### src/rtl/load_store_unit.sv
// Load/store unit between the core and datamem: word-indexed accesses, lane extraction with
// sign/zero extension, read-modify-write for sub-word stores, and fault reporting.
module load_store_unit #(
    parameter int ADDR_W  = 16,
    parameter int MEM_LAT = 1
) (
    input  logic        clk,
    input  logic        rst,
    input  logic        req_valid,
    output logic        req_ready,
    input  logic        req_write,
    input  logic [1:0]  req_size,
    input  logic        req_signed,
    input  logic [31:0] req_addr,
    input  logic [31:0] req_wdata,
    output logic        resp_valid,
    output logic [31:0] resp_rdata,
    output logic        resp_fault,
    output logic [31:0] mem_addr,
    output logic [31:0] mem_wdata,
    output logic        mem_enable,
    output logic        mem_rw,
    input  logic [31:0] mem_rdata
);
    localparam int CNT_W = (MEM_LAT > 1) ? $clog2(MEM_LAT) : 1;

    typedef enum logic [2:0] {IDLE, RD, WAIT, WR, RESP} state_t;

    state_t           state, state_nx;
    logic [CNT_W-1:0] cnt;
    logic             accept, acc_fault, last_wait;
    logic             write_q, signed_q, fault_q;
    logic [1:0]       size_q, lane_q;
    logic [15:0]      wdata_q;
    logic [31:0]      rdata_q;

    function automatic logic [31:0] extend_lane(input logic [31:0] word, input logic [1:0] size,
                                                input logic [1:0] lane, input logic sgn);
        logic signed [7:0]  b;
        logic signed [15:0] h;
        logic [31:0]        r;
        b = word[{lane, 3'b000} +: 8];
        h = word[{lane[1], 4'b0000} +: 16];
        case (size)
            2'b00:   r = sgn ? {{24{b[7]}}, b} : {24'd0, b};
            2'b01:   r = sgn ? {{16{h[15]}}, h} : {16'd0, h};
            default: r = word;
        endcase
        return r;
    endfunction

    function automatic logic [31:0] merge_lane(input logic [31:0] word, input logic [15:0] data,
                                               input logic [1:0] size, input logic [1:0] lane);
        logic [31:0] r;
        r = word;
        if (size == 2'b00) r[{lane, 3'b000} +: 8] = data[7:0];
        else               r[{lane[1], 4'b0000} +: 16] = data;
        return r;
    endfunction

    assign accept    = req_valid && (state == IDLE);
    assign acc_fault = (req_size == 2'b11) ||
                       (req_size == 2'b01 && req_addr[0]) ||
                       (req_size == 2'b10 && req_addr[1:0] != 2'b00) ||
                       (req_addr[31:ADDR_W+2] != '0);
    assign last_wait = (state == WAIT) && (cnt == '0);

    always_comb begin
        state_nx   = state;
        req_ready  = 1'b0;
        resp_valid = 1'b0;
        resp_rdata = '0;
        resp_fault = 1'b0;
        mem_enable = 1'b0;
        mem_rw     = 1'b0;
        case (state)
            IDLE: begin
                req_ready = 1'b1;
                if (req_valid) begin
                    if (acc_fault)                           state_nx = RESP;
                    else if (req_write && req_size == 2'b10) state_nx = WR;
                    else                                     state_nx = RD;
                end
            end
            RD: begin
                mem_enable = 1'b1;
                state_nx   = WAIT;
            end
            WAIT: begin
                if (cnt == '0) state_nx = write_q ? WR : RESP;
            end
            WR: begin
                mem_enable = 1'b1;
                mem_rw     = 1'b1;
                state_nx   = RESP;
            end
            RESP: begin
                resp_valid = 1'b1;
                resp_rdata = rdata_q;
                resp_fault = fault_q;
                state_nx   = IDLE;
            end
            default: state_nx = IDLE;
        endcase
    end

    // Control and datamem-facing registers; all of these are visible outputs and clear on reset.
    always_ff @(posedge clk or posedge rst) begin
        if (rst) begin
            state     <= IDLE;
            cnt       <= '0;
            mem_addr  <= '0;
            mem_wdata <= '0;
        end else begin
            state <= state_nx;
            if (state == RD)                  cnt <= CNT_W'(MEM_LAT - 1);
            else if (state == WAIT && cnt != '0) cnt <= cnt - CNT_W'(1);
            if (accept && !acc_fault) begin
                mem_addr <= {{(32-ADDR_W){1'b0}}, req_addr[ADDR_W+1:2]};
                if (req_write && req_size == 2'b10) mem_wdata <= req_wdata;
            end
            if (last_wait && write_q) mem_wdata <= merge_lane(mem_rdata, wdata_q, size_q, lane_q);
        end
    end

    // Latched request fields; only observed through state-gated outputs, so no reset needed.
    always_ff @(posedge clk) begin
        if (accept) begin
            write_q  <= req_write;
            signed_q <= req_signed;
            size_q   <= req_size;
            lane_q   <= req_addr[1:0];
            wdata_q  <= req_wdata[15:0];
            fault_q  <= acc_fault;
            rdata_q  <= '0;
        end
        if (last_wait && !write_q) rdata_q <= extend_lane(mem_rdata, size_q, lane_q, signed_q);
    end
endmodule

### config.mk
export PLATFORM = asap7
export DESIGN_NAME = load_store_unit
export DESIGN_NICKNAME = d
export VERILOG_FILES = /design/src/rtl/load_store_unit.sv
export SDC_FILE = /design/constraint.sdc
export NUM_CORES = 1
export LEC_CHECK = 0
export BUFFER_PORTS_ARGS = -buffer_cell BUFx3_ASAP7_75t_R
export CAP_MARGIN = 20
export CORE_MARGIN = 1
export CORE_UTILIZATION = 28
export CORNER = TC
export DETAILED_ROUTE_END_ITERATION = 8
export PLACE_DENSITY_LB_ADDON = 0.15
export SLEW_MARGIN = 20
export SYNTH_ARGS = -nofsm -noshare
export SYNTH_HDL_FRONTEND = slang
export SYNTH_SLANG_ARGS = --single-unit
### constraint.sdc
# times in ps, capacitances in fF
create_clock -name clk -period 300 [get_ports clk]
set_input_delay 60 -clock clk [delete_from_list [all_inputs] [get_ports clk]]
set_output_delay 60 -clock clk [all_outputs]
set_load 1 [all_outputs]
### asap7_excerpts/config.mk
# Excerpt of asap7/config.mk
# The design's config.mk overrides what is set with ?=.
export DONT_USE_CELLS          = *x1p*_ASAP7* *xp*_ASAP7*
export DONT_USE_CELLS          += SDF* ICG*
export IO_PLACER_H             ?= M4
export IO_PLACER_V             ?= M5
export MIN_ROUTING_LAYER       ?= M2
export MIN_CLK_ROUTING_LAYER   ?= M4
export MAX_ROUTING_LAYER       ?= M7
### asap7_excerpts/tech.lef
# Excerpt of asap7/lef/asap7_tech_1x_201209.lef
LAYER M2
  TYPE ROUTING ;
  DIRECTION HORIZONTAL ;
  WIDTH 0.018 ;
  PITCH 0.045 0.036 ;
END M2
LAYER M3
  TYPE ROUTING ;
  DIRECTION VERTICAL ;
  PITCH 0.036 ;
  WIDTH 0.018 ;
END M3
LAYER M4
  TYPE ROUTING ;
  DIRECTION HORIZONTAL ;
  PITCH 0.048 ;
  WIDTH 0.024 ;
END M4
LAYER M5
  TYPE ROUTING ;
  DIRECTION VERTICAL ;
  PITCH 0.048 ;
  WIDTH 0.024 ;
END M5
LAYER M6
  TYPE ROUTING ;
  DIRECTION HORIZONTAL ;
  PITCH 0.064 ;
  WIDTH 0.032 ;
END M6
LAYER M7
  TYPE ROUTING ;
  DIRECTION VERTICAL ;
  PITCH 0.064 ;
  WIDTH 0.032 ;
  TYPE ROUTING ;
  DIRECTION VERTICAL ;
END M7
# Excerpt of asap7/lef/asap7sc7p5t_28_R_1x_220121a.lef
SITE asap7sc7p5t
  CLASS CORE ;
  SIZE 0.054 BY 0.270 ;
END asap7sc7p5t
### asap7_excerpts/setRC.tcl
# Excerpt of asap7/setRC.tcl
# Resistance in kohm and capacitance in fF, per um of wire. Final timing uses extracted values instead.
set_layer_rc -layer M2 -resistance 4.62311E-02 -capacitance 1.84542E-01
set_layer_rc -layer M3 -resistance 3.63251E-02 -capacitance 1.53955E-01
set_layer_rc -layer M4 -resistance 2.03083E-02 -capacitance 1.89434E-01
set_layer_rc -layer M5 -resistance 1.93005E-02 -capacitance 1.71593E-01
set_layer_rc -layer M6 -resistance 1.18619E-02 -capacitance 1.76146E-01
set_layer_rc -layer M7 -resistance 1.25311E-02 -capacitance 1.47030E-01
set_wire_rc -signal -resistance 3.23151E-02 -capacitance 1.73323E-01
set_wire_rc -clock -resistance 5.13971E-02 -capacitance 1.44549E-01
### asap7_excerpts/cells.lib
/* Excerpt of the cell library that the flow read, with its values unchanged. It holds, for a
   selection of cell families, the type with the most instances after synthesis of run 1. It also
   covers part of the worst setup path after layout of run 1. Some of that path's arcs have their
   delay table, with only the index points near the path's slews and loads. Units and nominal
   conditions, the same in each file, are given once. Other cells, attributes and tables are
   omitted. */
/* asap7/lib/NLDM/asap7sc7p5t_INVBUF_RVT_TT_nldm_220122.lib.gz */
library (asap7sc7p5t_INVBUF_RVT_TT_nldm_211120) {
  delay_model : table_lookup;
  capacitive_load_unit (1,ff);
  leakage_power_unit : "1pW";
  time_unit : "1ps";
  voltage_unit : "1V";
  input_threshold_pct_fall : 50;
  input_threshold_pct_rise : 50;
  nom_temperature : 25;
  nom_voltage : 0.7;
  output_threshold_pct_fall : 50;
  output_threshold_pct_rise : 50;
  slew_lower_threshold_pct_fall : 10;
  slew_lower_threshold_pct_rise : 10;
  slew_upper_threshold_pct_fall : 90;
  slew_upper_threshold_pct_rise : 90;
  operating_conditions (PVT_0P7V_25C) {
    process : 1;
    temperature : 25;
    voltage : 0.7;
  }
  lu_table_template (delay_template_7x7_x1) {
    variable_1 : input_net_transition;
    variable_2 : total_output_net_capacitance;
  }
  cell (BUFx2_ASAP7_75t_R) {
    area : 0.0729;
    leakage_power () {
      value : 136.426;
    }
    pin (Y) {
      direction : output;
      function : "A";
    }
    pin (A) {
      direction : input;
      capacitance : 0.534279;
    }
  }
  cell (BUFx3_ASAP7_75t_R) {
    area : 0.08748;
    pin (Y) {
      direction : output;
      function : "A";
      timing () {
        related_pin : "A";
        timing_sense : positive_unate;
        timing_type : combinational;
        cell_fall (delay_template_7x7_x1) {
          index_1 ("10, 20, 40");
          index_2 ("1.44, 2.88, 5.76");
          values ( \
            "18.3329, 20.5664, 24.3236", \
            "22.0225, 24.2364, 27.9728", \
            "28.2286, 30.5576, 34.4179" \
          );
        }
      }
    }
    pin (A) {
      direction : input;
      capacitance : 0.62959;
    }
  }
  cell (INVx1_ASAP7_75t_R) {
    area : 0.04374;
    leakage_power () {
      value : 51.1588;
    }
    pin (Y) {
      direction : output;
      function : "!A";
    }
    pin (A) {
      direction : input;
      capacitance : 0.619928;
    }
  }
}
/* asap7/lib/NLDM/asap7sc7p5t_SEQ_RVT_TT_nldm_220123.lib */
library (asap7sc7p5t_SEQ_RVT_TT_nldm_220123) {
  lu_table_template (delay_template_7x7) {
    variable_1 : input_net_transition;
    variable_2 : total_output_net_capacitance;
  }
  cell (DFFASRHQNx1_ASAP7_75t_R) {
    area : 0.37908;
    pin (QN) {
      direction : output;
      function : "IQN";
      timing () {
        related_pin : "CLK";
        timing_sense : non_unate;
        timing_type : rising_edge;
        cell_fall (delay_template_7x7) {
          index_1 ("20, 40");
          index_2 ("1.44, 2.88, 5.76");
          values ( \
            "63.2169, 72.3062, 85.7377", \
            "68.8819, 77.9739, 91.4094" \
          );
        }
      }
    }
    pin (CLK) {
      direction : input;
      capacitance : 0.462899;
    }
    pin (D) {
      direction : input;
      capacitance : 0.561679;
    }
    pin (RESETN) {
      direction : input;
      capacitance : 0.73979;
    }
    pin (SETN) {
      direction : input;
      capacitance : 1.07945;
    }
    ff (IQN,IQNN) {
      clear : "!SETN";
      clocked_on : "CLK";
      next_state : "!D";
      preset : "!RESETN";
    }
  }
}
/* asap7/lib/NLDM/asap7sc7p5t_SIMPLE_RVT_TT_nldm_211120.lib.gz */
library (asap7sc7p5t_SIMPLE_RVT_TT_nldm_211120) {
  lu_table_template (delay_template_7x7_x1) {
    variable_1 : input_net_transition;
    variable_2 : total_output_net_capacitance;
  }
  cell (NAND2x2_ASAP7_75t_R) {
    area : 0.1458;
    pin (Y) {
      direction : output;
      function : "(!A) + (!B)";
      timing () {
        related_pin : "B";
        timing_sense : negative_unate;
        timing_type : combinational;
        cell_rise (delay_template_7x7_x1) {
          index_1 ("10, 20");
          index_2 ("1.44, 2.88");
          values ( \
            "10.295, 13.3457", \
            "13.4508, 16.9193" \
          );
        }
      }
    }
    pin (A) {
      direction : input;
      capacitance : 1.92205;
    }
    pin (B) {
      direction : input;
      capacitance : 2.03952;
    }
  }
  cell (NOR2x1_ASAP7_75t_R) {
    area : 0.08748;
    leakage_power () {
      value : 82.0628;
    }
    pin (Y) {
      direction : output;
      function : "(!A * !B)";
    }
    pin (A) {
      direction : input;
      capacitance : 1.00136;
    }
    pin (B) {
      direction : input;
      capacitance : 1.01718;
    }
  }
  cell (NOR2x2_ASAP7_75t_R) {
    area : 0.1458;
    pin (Y) {
      direction : output;
      function : "(!A * !B)";
      timing () {
        related_pin : "B";
        timing_sense : negative_unate;
        timing_type : combinational;
        cell_fall (delay_template_7x7_x1) {
          index_1 ("10, 20, 40");
          index_2 ("1.44, 2.88, 5.76");
          values ( \
            "9.17407, 11.6296, 16.5004", \
            "11.8038, 14.945, 20.0166", \
            "15.4181, 19.7415, 26.3428" \
          );
        }
      }
    }
    pin (A) {
      direction : input;
      capacitance : 1.93079;
    }
    pin (B) {
      direction : input;
      capacitance : 2.05083;
    }
  }
  cell (OR2x6_ASAP7_75t_R) {
    area : 0.17496;
    pin (Y) {
      direction : output;
      function : "(A) + (B)";
      timing () {
        related_pin : "B";
        timing_sense : positive_unate;
        timing_type : combinational;
        cell_rise (delay_template_7x7_x1) {
          index_1 ("10, 20, 40");
          index_2 ("2.88, 5.76, 11.52");
          values ( \
            "21.6324, 24.3249, 28.8729", \
            "25.2383, 27.9131, 32.4645", \
            "31.6177, 34.4032, 38.8947" \
          );
        }
      }
    }
    pin (A) {
      direction : input;
      capacitance : 1.01676;
    }
    pin (B) {
      direction : input;
      capacitance : 1.00292;
    }
  }
}
### Use of the excerpt's cells after synthesis of run 1

Cells by type:

| library cell | count | area (um2) |
|---|---|---|
| INVx1 | 86 | 3.762 |
| BUFx2 | 70 | 5.103 |
| NOR2x1 | 68 | 5.949 |
| DFFASRHQNx1 | 52 | 19.712 |
| BUFx3 | 1 | 0.087 |
| types not in the excerpt (23) | 448 | 56.847 |
| total | 725 | 91.460 |

### Slew, load and delay along the final worst setup path of run 1

With extracted wires. A load is pins plus wire; the timer also models wire resistance, so a delay can differ from the table's value at that load.

| start of the path | value |
|---|---|
| kind | reg2out |
| clock arrival at the launching flip-flop | 68.3 ps |

Arcs:

| library cell | pins | edges | input wire delay (ps) | input slew (ps) | load (fF) | arc delay (ps) | output arrival (ps) |
|---|---|---|---|---|---|---|---|
| DFFASRHQNx1 | CLK to QN | rise to fall | 0.0 | 32.4 | 1.54 | 67.3 | 135.6 |
| BUFx3 | A to Y | fall to fall | 0.2 | 28.5 | 3.49 | 27.6 | 163.4 |
| NAND2x2 | B to Y | fall to rise | 0.3 | 13.3 | 1.77 | 12.0 | 175.8 |
| OR2x6 | B to Y | rise to rise | 0.1 | 15.1 | 10.60 | 28.5 | 204.4 |
| BUFx12f | A to Y | rise to rise | 3.6 | 25.9 | 18.05 | 26.0 | 234.0 |
| NOR2x2 | B to Y | rise to fall | 1.5 | 21.1 | 0.77 | 10.5 | 246.0 |
| BUFx3 | A to Y | fall to fall | 0.1 | 14.8 | 1.15 | 19.6 | 265.7 |

| end of the path | value |
|---|---|
| arrival time | 265.8 ps |
| data required time | 240.0 ps |
| path slack | -25.8 ps |

==> summary.md, run 1 <==
| Metric | Value |
|---|---|
| Switching power | 301 uW |
| Largest net degree at the start of global routing | 37 |
| Port bufs | 187 |
| Internal power | between 500 and 600 uW |
| Final setup viols | 38 |
| H-tree levels | 3 |
| Crit start category | flop |
| Finished Layout Cells | approximately 1,100 |
| Fin. Hold Viols | 0 |
| Max-slew headroom | 65.2% |
| DR iter-0 viols | between 200 and 300 |
| Fin. max-slew vios | 0 |
| DRT Pass-1 Iters | 4 |
| Slack of the worst reg-to-reg path | -11 ps |
| Synthesized area per cell | between 0.1 and 0.15 um^2 |
| Chip Width | approximately 20 um |
| Remaining Overflow, GRT | 0 |
| Slew @ Worst Pin | roughly 110 ps |
| CTS Sinks | 107 |
| Core area | ~320 um^2 |
| RSZ-0062 raised after global routing | yes |
| RD Place Congestion | between 0.5 and 0.6 |
| Routed WL | about 2800 um |
| Post-synthesis sequential area ratio | around 39% |
| Num ports | 204 |
| Sw Ratio | around a third |
| Synth Instances | 725 |
| YS warnings | 1 |
| Clock power frac | between 20% and 30% |
| Tmin final | 326 ps |
| Fillers | 1,698 |
| Final worst slack | -25.8 ps |
| Share of cells above drive strength 1 | around 40% |
| Final hold slack | 3.22 ps |
| P_leak | about 120 nW |
| Clk slew on worst S/H paths | ~34 ps |
| WP data arrival | around 270 ps |
| Crit path max fanout | 8 |
| Fmax | approximately 3 GHz |
| Placed Cells incl. Taps | between 1,000 and 1,500 |
| VDD IR max | between 2000 and 2500 uV |
| Seq cells post-synth | between 100 and 150 |
| Worst-Skew Late Latency | roughly 70 ps |
| Nets | about 1,100 |
| Drt drc | 0 |
| Comb power frac | 27.2% |
| Final Cycle Share | 109% |
| DP HPWL | roughly 2100 um |
| Layout Skew | 5.79 ps |
| Vias | 7,695 |
| Diode count | 0 |
| Failing checks | setup timing |
| Synth-to-layout area growth | 30.5% |
| Post-route ant nets | 0 |
| Unique masters post-synth | 28 |
| Sequential power share | about 46% |
| Area of the multi-input gates | approximately 47 um^2 |
| Setup TNS | -813 ps |
| Initial Utilization | 28.5% |
| Clock Tree Buf Depth | 2 |
| Total GRT Usage | between 8 and 9% |
| Vias in the first global route | about 7,000 |
| First-pass GRT wire length | ~4000 um |
| CTS Root Cell | BUFx4 |
| Pwr Total | 862 uW |
| Worst hold path type | input port to async pin |
| WP data required | 240 ps |
| Max Cap Violations | 0 |
| Pwr per Cell Area | between 7000 and 8000 nW/um^2 |
| DR vias/cell | 6.85 |
| Crit Path Category | flop to output pin |
| Die area | roughly 400 um^2 |
| Total CTS buffers | 9 |
| Outcome | finished, violations left |
| Post-DR wirelength/cell | 2.48 um |
| Mapped Area | ~91 um^2 |
| Register area | around 36 um^2 |
| Setup crit end kind | output pin |
| Die Ht | between 20 and 25 um |
| TritonCTS clock tree | built |
| Cell row count | between 60 and 70 |
==> synth_stat cells <==
cell	n	area share (%)
OAI21x1	34	4.3
OA211x2	46	5.9
AO22x1	1	0.14
AO21x1	61	5.8
OA21x2	36	4.0
DFFHQNx1	55	18
OR4x1	7	0.78
TIEHIx1	1	0.048
DFFASRHQNx1	52	22
AND4x1	1	0.11
OR5x2	1	0.14
BUFx3	1	0.096
OR2x2	2	0.19
BUFx6f	2	0.32
AOI21x1	8	1.0
NOR2x1	68	6.5
AO32x1	1	0.13
NAND2x1	50	4.8
INVx1	86	4.1
XOR2x2	1	0.18
AND3x1	31	3.0
TIELOx1	1	0.048
AO222x2	7	1.3
AO221x1	17	2.7
OR3x1	52	5.0
BUFx2	70	5.6
AND2x2	17	1.6
AOI211x1	16	3.1
==> power by group through the flow <==
stage / registers [mW] / logic, mW / clock network [mW]
floorplan: 0.408 / 0.161 / 0
global placement: 0.412 / 0.225 / 0
detailed placement: 0.411 / 0.225 / 0
CTS: 0.396 / 0.231 / 0.238
global route: 0.398 / 0.246 / 0.246
finish: 0.397 / 0.235 / 0.231
==> metrics by stage <==
step           setup slack (ps)  util, %  instance area (um^2)
2_1_floorplan             -9.79        -                  94.5
3_3_place_gp              -29.0     35.5                   114
3_5_place_dp              -28.2     35.5                   114
4_1_cts                   -32.4     36.6                   118
5_1_grt                   -37.8     37.1                   119
6_report                  -25.8     37.1                   119
==> placed cells by master, fill, tap and decap left out, drive strengths merged, types with 2 or more instances in the layout <==
| cell type | instances |
|---|---|
| AND3 | 31 |
| OA21 | 36 |
| AOI211 | 16 |
| DFFHQN | 55 |
| OR2 | 2 |
| OAI21 | 34 |
| OR4 | 7 |
| AND2 | 17 |
| AOI21 | 8 |
| OR3 | 52 |
| TIEHI | 52 |
| AO221 | 17 |
| OA211 | 46 |
| TIELO | 16 |
| INV | 92 |
| AO222 | 7 |
| DFFASRHQN | 52 |
| AO21 | 61 |
| NOR2 | 68 |
| NAND2 | 50 |
| BUF | 266 |
==> worst paths after layout <==
check | start | end | cells past startpoint
setup / recovery | state[0] | resp_rdata[5] | 6
hold / removal | rst | mem_wdata[22] | 2
setup reg to reg | state[1] | mem_wdata[26] | 7
hold reg to reg | rdata_q[14] | rdata_q[14] | 2
max in group asynchronous | rst | mem_wdata[29] | 3
min in group clk | req_wdata[5] | wdata_q[5] | 2
==> worst max-delay path, stage by stage, from the launching register on <==
cell and delay (ps):
DFFASRHQNx1 67, BUFx3 28, NAND2x2 12, OR2x6 28, BUFx12f 26, NOR2x2 11
BUFx3 20
==> kinds of logic (layout without fill, tap and decap cells) <==
group                  Yosys count  count (layout)  share of synthesized area [%]
AO/OA/AOI/OAI                  227             227                           28.5
XOR/XNOR                         1               1                          0.175
buffers and inverters          159             359                           10.1
flip-flops                     107             107                           39.1
other                            2              68                         0.0956
AND/OR/NAND/NOR                229             229                           22.1
==> cell type report <==
type | instances | area share, %
Inverter | 86 | 3.24
Tap cell | 132 | 3.23
Clock buffer | 9 | 0.770
Clock inverter | 7 | 0.770
Sequential cell | 107 | 30.0
Multi-Input combinational cell | 457 | 39.4
Timing Repair Buffer | 257 | 20.1
Tie cell | 68 | 2.49
==> routing by layer <==
metal | wire length, um | up-vias | global-route usage, %
M7 | 0 | - | 0
M6 | 0 | 0 | 0
M5 | 81 | 0 | 1.69
M4 | 231 | 103 | 2.45
M3 | 1270 | 466 | 15.4
M2 | 1190 | 4206 | 19.8
M1 | - | 2920 | -
==> state kept, by name, summed over array words and instances (netlist names) <==
name and count:
wdata_q 16, mem_addr 16, rdata_q 32, fault_q 1
signed_q 1, cnt 1, state 3, lane_q 2
mem_wdata 32, size_q 2, write_q 1
==> what timing repair did <==
action | 4_1_cts | 5_1_grt
pin swaps | 2 | 3
setup buffers | 3 | 5
hold buffers | 0 | 10
endpoints found under the setup margin | 46 | 68
hold endpoints to repair | 0 | 10
gates resized for setup | 26 | 10
gates cloned | 1 | 2
Power figures use the tool's default switching activity.
==> run 2: changes to the inputs <==
- BUFFER_PORTS_ARGS: -buffer_cell BUFx3_ASAP7_75t_R -> -buffer_cell BUFx2_ASAP7_75t_R
- CORE_UTILIZATION: 28 -> 49
- SLEW_MARGIN: 20 -> default
==> run 2 against run 1 <==
  * The flow still finishes with violations (setup timing)
  * Final cell count shrank 3.4%
  * Core utilization grew 26 points
  * Non-clock buffer count shrank 6
  * Maximum frequency grew 0.54%
  * Critical endpoint is now resp_rdata[28]
  * Setup slack gained 1.7 ps
  * Critical path type unchanged
  * Power shrank 0.75%
  * Largest power group unchanged
==> summary.md, run 2 (synthesis gave the netlist of run 1 again) <==
| Metric | Value |
|---|---|
| Final setup viols | 51 (+34%) |
| Design area | 116 um^2 (-2.9%) |
| Fin. max-slew vios | 0 (unchanged) |
| Max-slew headroom | 71.9% (+6.7 points) |
| Die area | 245 um^2 (-39%) |
| P_leak | 110 nW (-5.6%) |
| Fmax | 3.09 GHz (+0.54%) |
| Cell row count | 50 (-24%) |
| Post-DR wirelength/cell | 2.18 um (-12%) |
| CTS Root Cell | BUFx4 |
| Finished Layout Cells | 1,085 (-3.4%) |
| Final worst slack | -24.0 ps (+1.74 ps) |
| Crit path max fanout | 7 (-1) |
| Drt drc | 0 (unchanged) |
| Largest net degree at the start of global routing | 37 (unchanged) |
| Post-route ant nets | 0 (unchanged) |
| Vias in the first global route | 6,897 (-0.59%) |
| Clock Tree Buf Depth | 2 (unchanged) |
| Crit start category | flop |
| WP data required | 240 ps (about the same) |
| Area of the multi-input gates | 47.1 um^2 (+0.15%) |
| DR vias/cell | 7.06 (+3.1%) |
| Remaining Overflow, GRT | 0 (unchanged) |
| Tmin final | 324 ps (-1.74 ps) |
| Largest registers | mem_wdata (32), rdata_q (32) |
| Crit Path Category | flop to output pin |
| TritonCTS clock tree | built |
| Final Cycle Share | 108% (-0.58 points) |
| Placed Cells incl. Taps | 1,050 (-3.3%) |
| Setup crit end kind | output pin |
| Vias | 7,665 (-0.39%) |
| RD Place Congestion | 0.618 (+11%) |
| Slew @ Worst Pin | 90.0 ps (-21.4 ps) |
| Fillers | 1,103 (-35%) |
| Most common cell after layout, fill and taps aside | BUFx2 |
| RSZ-0062 raised after global routing | yes |
| Setup TNS | -793 ps (+19.5 ps) |
| Clk slew on worst S/H paths | 31 ps (-3 ps) |
| DP HPWL | 1810 um (-15%) |
| Commonest non-fill, non-tap cells in the layout | BUFx2 (170), INVx1 (83), NOR2x1 (62) |
| Share of cells above drive strength 1 | 39.8% (-0.16 points) |
| Register area | 35.8 um^2 (about the same) |
| CTS Sinks | 107 (unchanged) |
| Fin. Hold Viols | 0 (unchanged) |
| Final Util | 63.1% (+26 points) |
| DRT Pass-1 Iters | 4 (unchanged) |
| Max Cap Violations | 0 (unchanged) |
| Placed Area | 110 um^2 (-3.6%) |
| Pwr per Cell Area | 7380 nW/um^2 (+2.2%) |
| DR iter-0 viols | 217 (-13%) |
| Die Ht | 15.7 um (-22%) |
| Total GRT Usage | 11.4% (+3.3 points) |
| Worst-Skew Late Latency | 68 ps (-2 ps) |
| Port bufs | 187 (unchanged) |
| Pwr Total | 855 uW (-0.75%) |
| Routed WL | 2370 um (-15%) |
| Outcome | finished, violations left |
| Layout Skew | 4.94 ps (-0.843 ps) |
| Core area | 184 um^2 (-43%) |
| Failing checks | setup timing |
| Final hold slack | 9.46 ps (+6.23 ps) |
| VDD IR max | 2430 uV (+13%) |
| WP data arrival | 264 ps (-2 ps) |
| Num ports | 204 (unchanged) |
| Worst slack at placement | -30.0 ps (-1.77 ps) |
| Initial Utilization | 49.8% (+21 points) |
| Chip Width | 15.7 um (-22%) |
| Diode count | 0 (unchanged) |
| Total CTS buffers | 9 (unchanged) |
| Worst hold path type | input port to flop |
| First-pass GRT wire length | 3530 um (-13%) |
| H-tree levels | 3 (unchanged) |
| Synth-to-layout area growth | 26.7% |
| Nets | 1,083 (-0.55%) |
run 2: changes by cell type in the layout (fill, tap and decap cells not counted), sizes merged:
cell     before  now
INV          92   88
CKINVDC       1    0
BUF         266  265
run 2: final timing paths:
kind	start	cells past startpoint	slack [ps]	to
min in group asynchronous	rst	3	17	mem_wdata[19]
hold / removal	req_addr[11]	2	9	mem_addr[9]
max in group asynchronous	rst	4	199	state[0]
setup / recovery	state[1]	6	-24	resp_rdata[28]
hold reg to reg	cnt	1	61	cnt
setup reg to reg	state[0]	7	-5	mem_wdata[30]
run 2: power breakdown:
| group | total, mW | internal [mW] | switching [mW] |
|---|---|---|---|
| clock | 0.236 | 0.0962 | 0.140 |
| combinational | 0.222 | 0.101 | 0.121 |
| sequential | 0.397 | 0.381 | 0.0161 |
run 2: area by class of cell:
class	instances	share of cell area, %
Clock buffer	14	1.33
Clock inverter	2	0.176
Inverter	86	3.31
Multi-Input combinational cell	457	40.7
Sequential cell	107	30.9
Tap cell	100	2.52
Tie cell	68	2.57
Timing Repair Buffer	251	18.6
run 2: metal layers:
layer  vias to the layer above  GRT usage, %  routed length, um
M1                        2908             -                  -
M2                        4075          26.8                878
M3                         558          21.0               1090
M4                         124          4.04                284
M5                           0          4.12                115
M6                           0             0                  0
M7                           -             0                  0
run 2: timing repair:
item,4_1_cts,5_1_grt
endpoints found under the setup margin,46,70
gates cloned,3,4
hold endpoints to repair,0,12
resized for setup,46,22
pin swaps,0,29
setup buffers,8,4
hold buffers,0,1
run 2: worst max-delay path: stages (launching register included):
cell         delay, ps
DFFASRHQNx1         65
BUFx3               26
NAND2x2             11
OR2x6               33
BUFx12f             22
NOR2x1              11
BUFx3               20
==> run 3: changes to the inputs <==
- PLACE_DENSITY: default -> 0.79
- PLACE_DENSITY_LB_ADDON: 0.15 -> default
==> run 3 against run 2 <==
  * Count of clock-buffer cells in the layout shrank 4
  * Critical endpoint is now resp_rdata[30]
  * Maximum frequency grew 0.54%
  * First-iteration DRC count up 48%
  * Wire length increased by 1.2%
  * Flip-flop and latch count unchanged
  * Sequential power is essentially flat
  * The flow still finishes with violations (setup timing)
  * Final cell count grew 0.37%
  * Clock skew up 1.7 ps
==> summary.md, run 3 (synthesis gave the netlist of run 1 again) <==
| Metric | Value |
|---|---|
| CTS Sinks | 107 (unchanged) |
| Share of cells above drive strength 1 | 39.5% (-0.26 points) |
| WP data arrival | 262 ps (-2 ps) |
| First-pass GRT wire length | 3600 um (+2.0%) |
| Max Cap Violations | 0 (unchanged) |
| Fin. max-slew vios | 0 (unchanged) |
| Setup crit end kind | output pin |
| Fin. Hold Viols | 0 (unchanged) |
| Start point of the worst hold path | req_addr[16] |
| Port bufs | 187 (unchanged) |
| Vias in the first global route | 7,058 (+2.3%) |
| RD Place Congestion | 0.593 (-4.1%) |
| Diode count | 0 (unchanged) |
| Initial Utilization | 49.8% (unchanged) |
| Largest net degree at the start of global routing | 36 (-2.7%) |
| Placed Cells incl. Taps | 1,051 (+0.095%) |
| Layout Skew | 6.62 ps (+1.68 ps) |
| Routed WL | 2400 um (+1.2%) |
| Die area | 245 um^2 (unchanged) |
| Nets | 1,087 (+0.37%) |
| Largest registers | mem_wdata (32), rdata_q (32) |
| Failing checks | setup timing |
| H-tree levels | 3 (unchanged) |
| M2 GRT Util | 26.8% (about the same) |
| VDD IR max | 3000 uV (+24%) |
| Slack of the worst reg-to-reg path | 3 ps (+7 ps) |
| Hold Path Stages | 2 (unchanged) |
| Die Ht | 15.7 um (unchanged) |
| Chip Width | 15.7 um (unchanged) |
| Pwr per Cell Area | 7380 nW/um^2 (about the same) |
| Worst R2R End | mem_wdata[11] |
| DR vias/cell | 7.09 (+0.37%) |
| Setup TNS | -705 ps (+88.3 ps) |
| Worst hold endpoint | mem_addr[14] |
| CTS Root Cell | BUFx4 |
| Remaining Overflow, GRT | 0 (unchanged) |
| Worst-Skew Late Latency | 70 ps (+2 ps) |
| Core area | 184 um^2 (unchanged) |
| R2R Path Start | state[0] |
| Finished Layout Cells | 1,089 (+0.37%) |
| Num ports | 204 (unchanged) |
| Vias | 7,722 (+0.74%) |
| Slew @ Worst Pin | 109 ps (+19.4 ps) |
| Outcome | finished, violations left |
| Synth-to-layout area growth | 28.2% |
| RSZ-0062 raised after global routing | yes |
| GR M4 Demand/Resource | 3.75% (-0.29 points) |
| Final setup viols | 36 (-29%) |
| P_leak | 112 nW (+1.2%) |
| Grt M3 use | 22.0% (+1.0 points) |
| WP data required | 240 ps (about the same) |
| Post-route ant nets | 0 (unchanged) |
| Max-slew headroom | 65.8% (-6.1 points) |
| Final Cycle Share | 107% (-0.58 points) |
| TritonCTS clock tree | built |
| Most common cell after layout, fill and taps aside | BUFx2 |
| Post-DR wirelength/cell | 2.20 um (+0.85%) |
| Cell row count | 50 (unchanged) |
| Commonest non-fill, non-tap cells in the layout | BUFx2 (161), INVx1 (84), BUFx3 (71) |
| GR peak layer | M2 |
| Worst hold path type | input port to flop |
| Crit start category | flop |
| Fmax | 3.10 GHz (+0.54%) |
| Total GRT Usage | 11.5% (+0.15 points) |
| Drt drc | 0 (unchanged) |
| Crit path max fanout | 7 (unchanged) |
| Tmin final | 322 ps (-1.75 ps) |
| Fillers | 987 (-11%) |
| DP HPWL | 1840 um (+1.8%) |
| DRT Pass-1 Iters | 4 (unchanged) |
| Final worst slack | -22.3 ps (+1.75 ps) |
| Clk slew on worst S/H paths | 35 ps (+5 ps) |
| Total CTS buffers | 9 (unchanged) |
| DR iter-0 viols | 322 (+48%) |
| Reg2reg path depth | 9 (+2) |
| Crit Path Category | flop to output pin |
| Clock Tree Buf Depth | 2 (unchanged) |
## run 3: area by class of cell
class                   count  area (um^2)  share of cell area, %
well taps                 100         2.92                   2.49
repair buffers            255         22.1                   18.9
multi-input cells         457         47.0                   40.1
inverters                  86         3.82                   3.26
clock inverters             6         1.57                   1.34
clock buffers              10         1.09                  0.933
flip-flops and latches    107         35.8                   30.5
tie cells                  68         2.97                   2.54
## run 3: worst max path at each step
stage,start,endpoint,cells past startpoint
finish,state[0],resp_rdata[30],6
global route,state[0],resp_rdata[28],6
CTS,state[0],resp_rdata[20],6
detailed placement,req_addr[31],mem_wdata[12],7
global placement,req_addr[31],mem_wdata[12],7
floorplan,req_addr[31],mem_wdata[12],6
## run 3: what timing repair did
item	4_1_cts	5_1_grt
hold buffers	0	2
hold endpoints to repair	0	2
pin swaps	1	9
gates cloned	1	3
gates resized for setup	39	24
endpoints found under the setup margin	34	74
setup buffers	6	10
## run 3: report_power, final
part           internal [mW]  switching [mW]  leakage, nW  total [mW]
Clock                 0.0822           0.164         2.24       0.246
Combinational          0.102           0.121         87.7       0.224
Sequential             0.381          0.0153         21.7       0.396
Total                  0.565           0.300          112       0.865
## run 3: stage by stage
step | power (mW) | area, um^2 | worst slack (ps) | util (%) | hold WS (ps)
CTS | 0.860 | 115 | -23.4 | 62.5 | 3.53
finish | 0.865 | 117 | -22.3 | 63.8 | 6.41
global placement | 0.622 | 110 | -25.0 | 60.1 | 62.7
floorplan | 0.569 | 94.5 | -9.79 | - | 59.4
detailed placement | 0.623 | 110 | -25.1 | 60.1 | 64.7
global route | 0.888 | 117 | -35.0 | 63.8 | -0.00955
## run 3: worst max-delay path, stage by stage, from the launching register on
cell and delay, ps:
DFFASRHQNx1 70, BUFx6f 25, NAND2x2 12, OR2x6 27
BUFx12f 22, NOR2x1 11, BUFx3 20
## run 3: per-layer routing
layer,routed length (um),up-vias
M1,-,2916
M2,818,4011
M3,1120,672
M4,345,123
M5,110,0
M6,0,0
M7,0,-
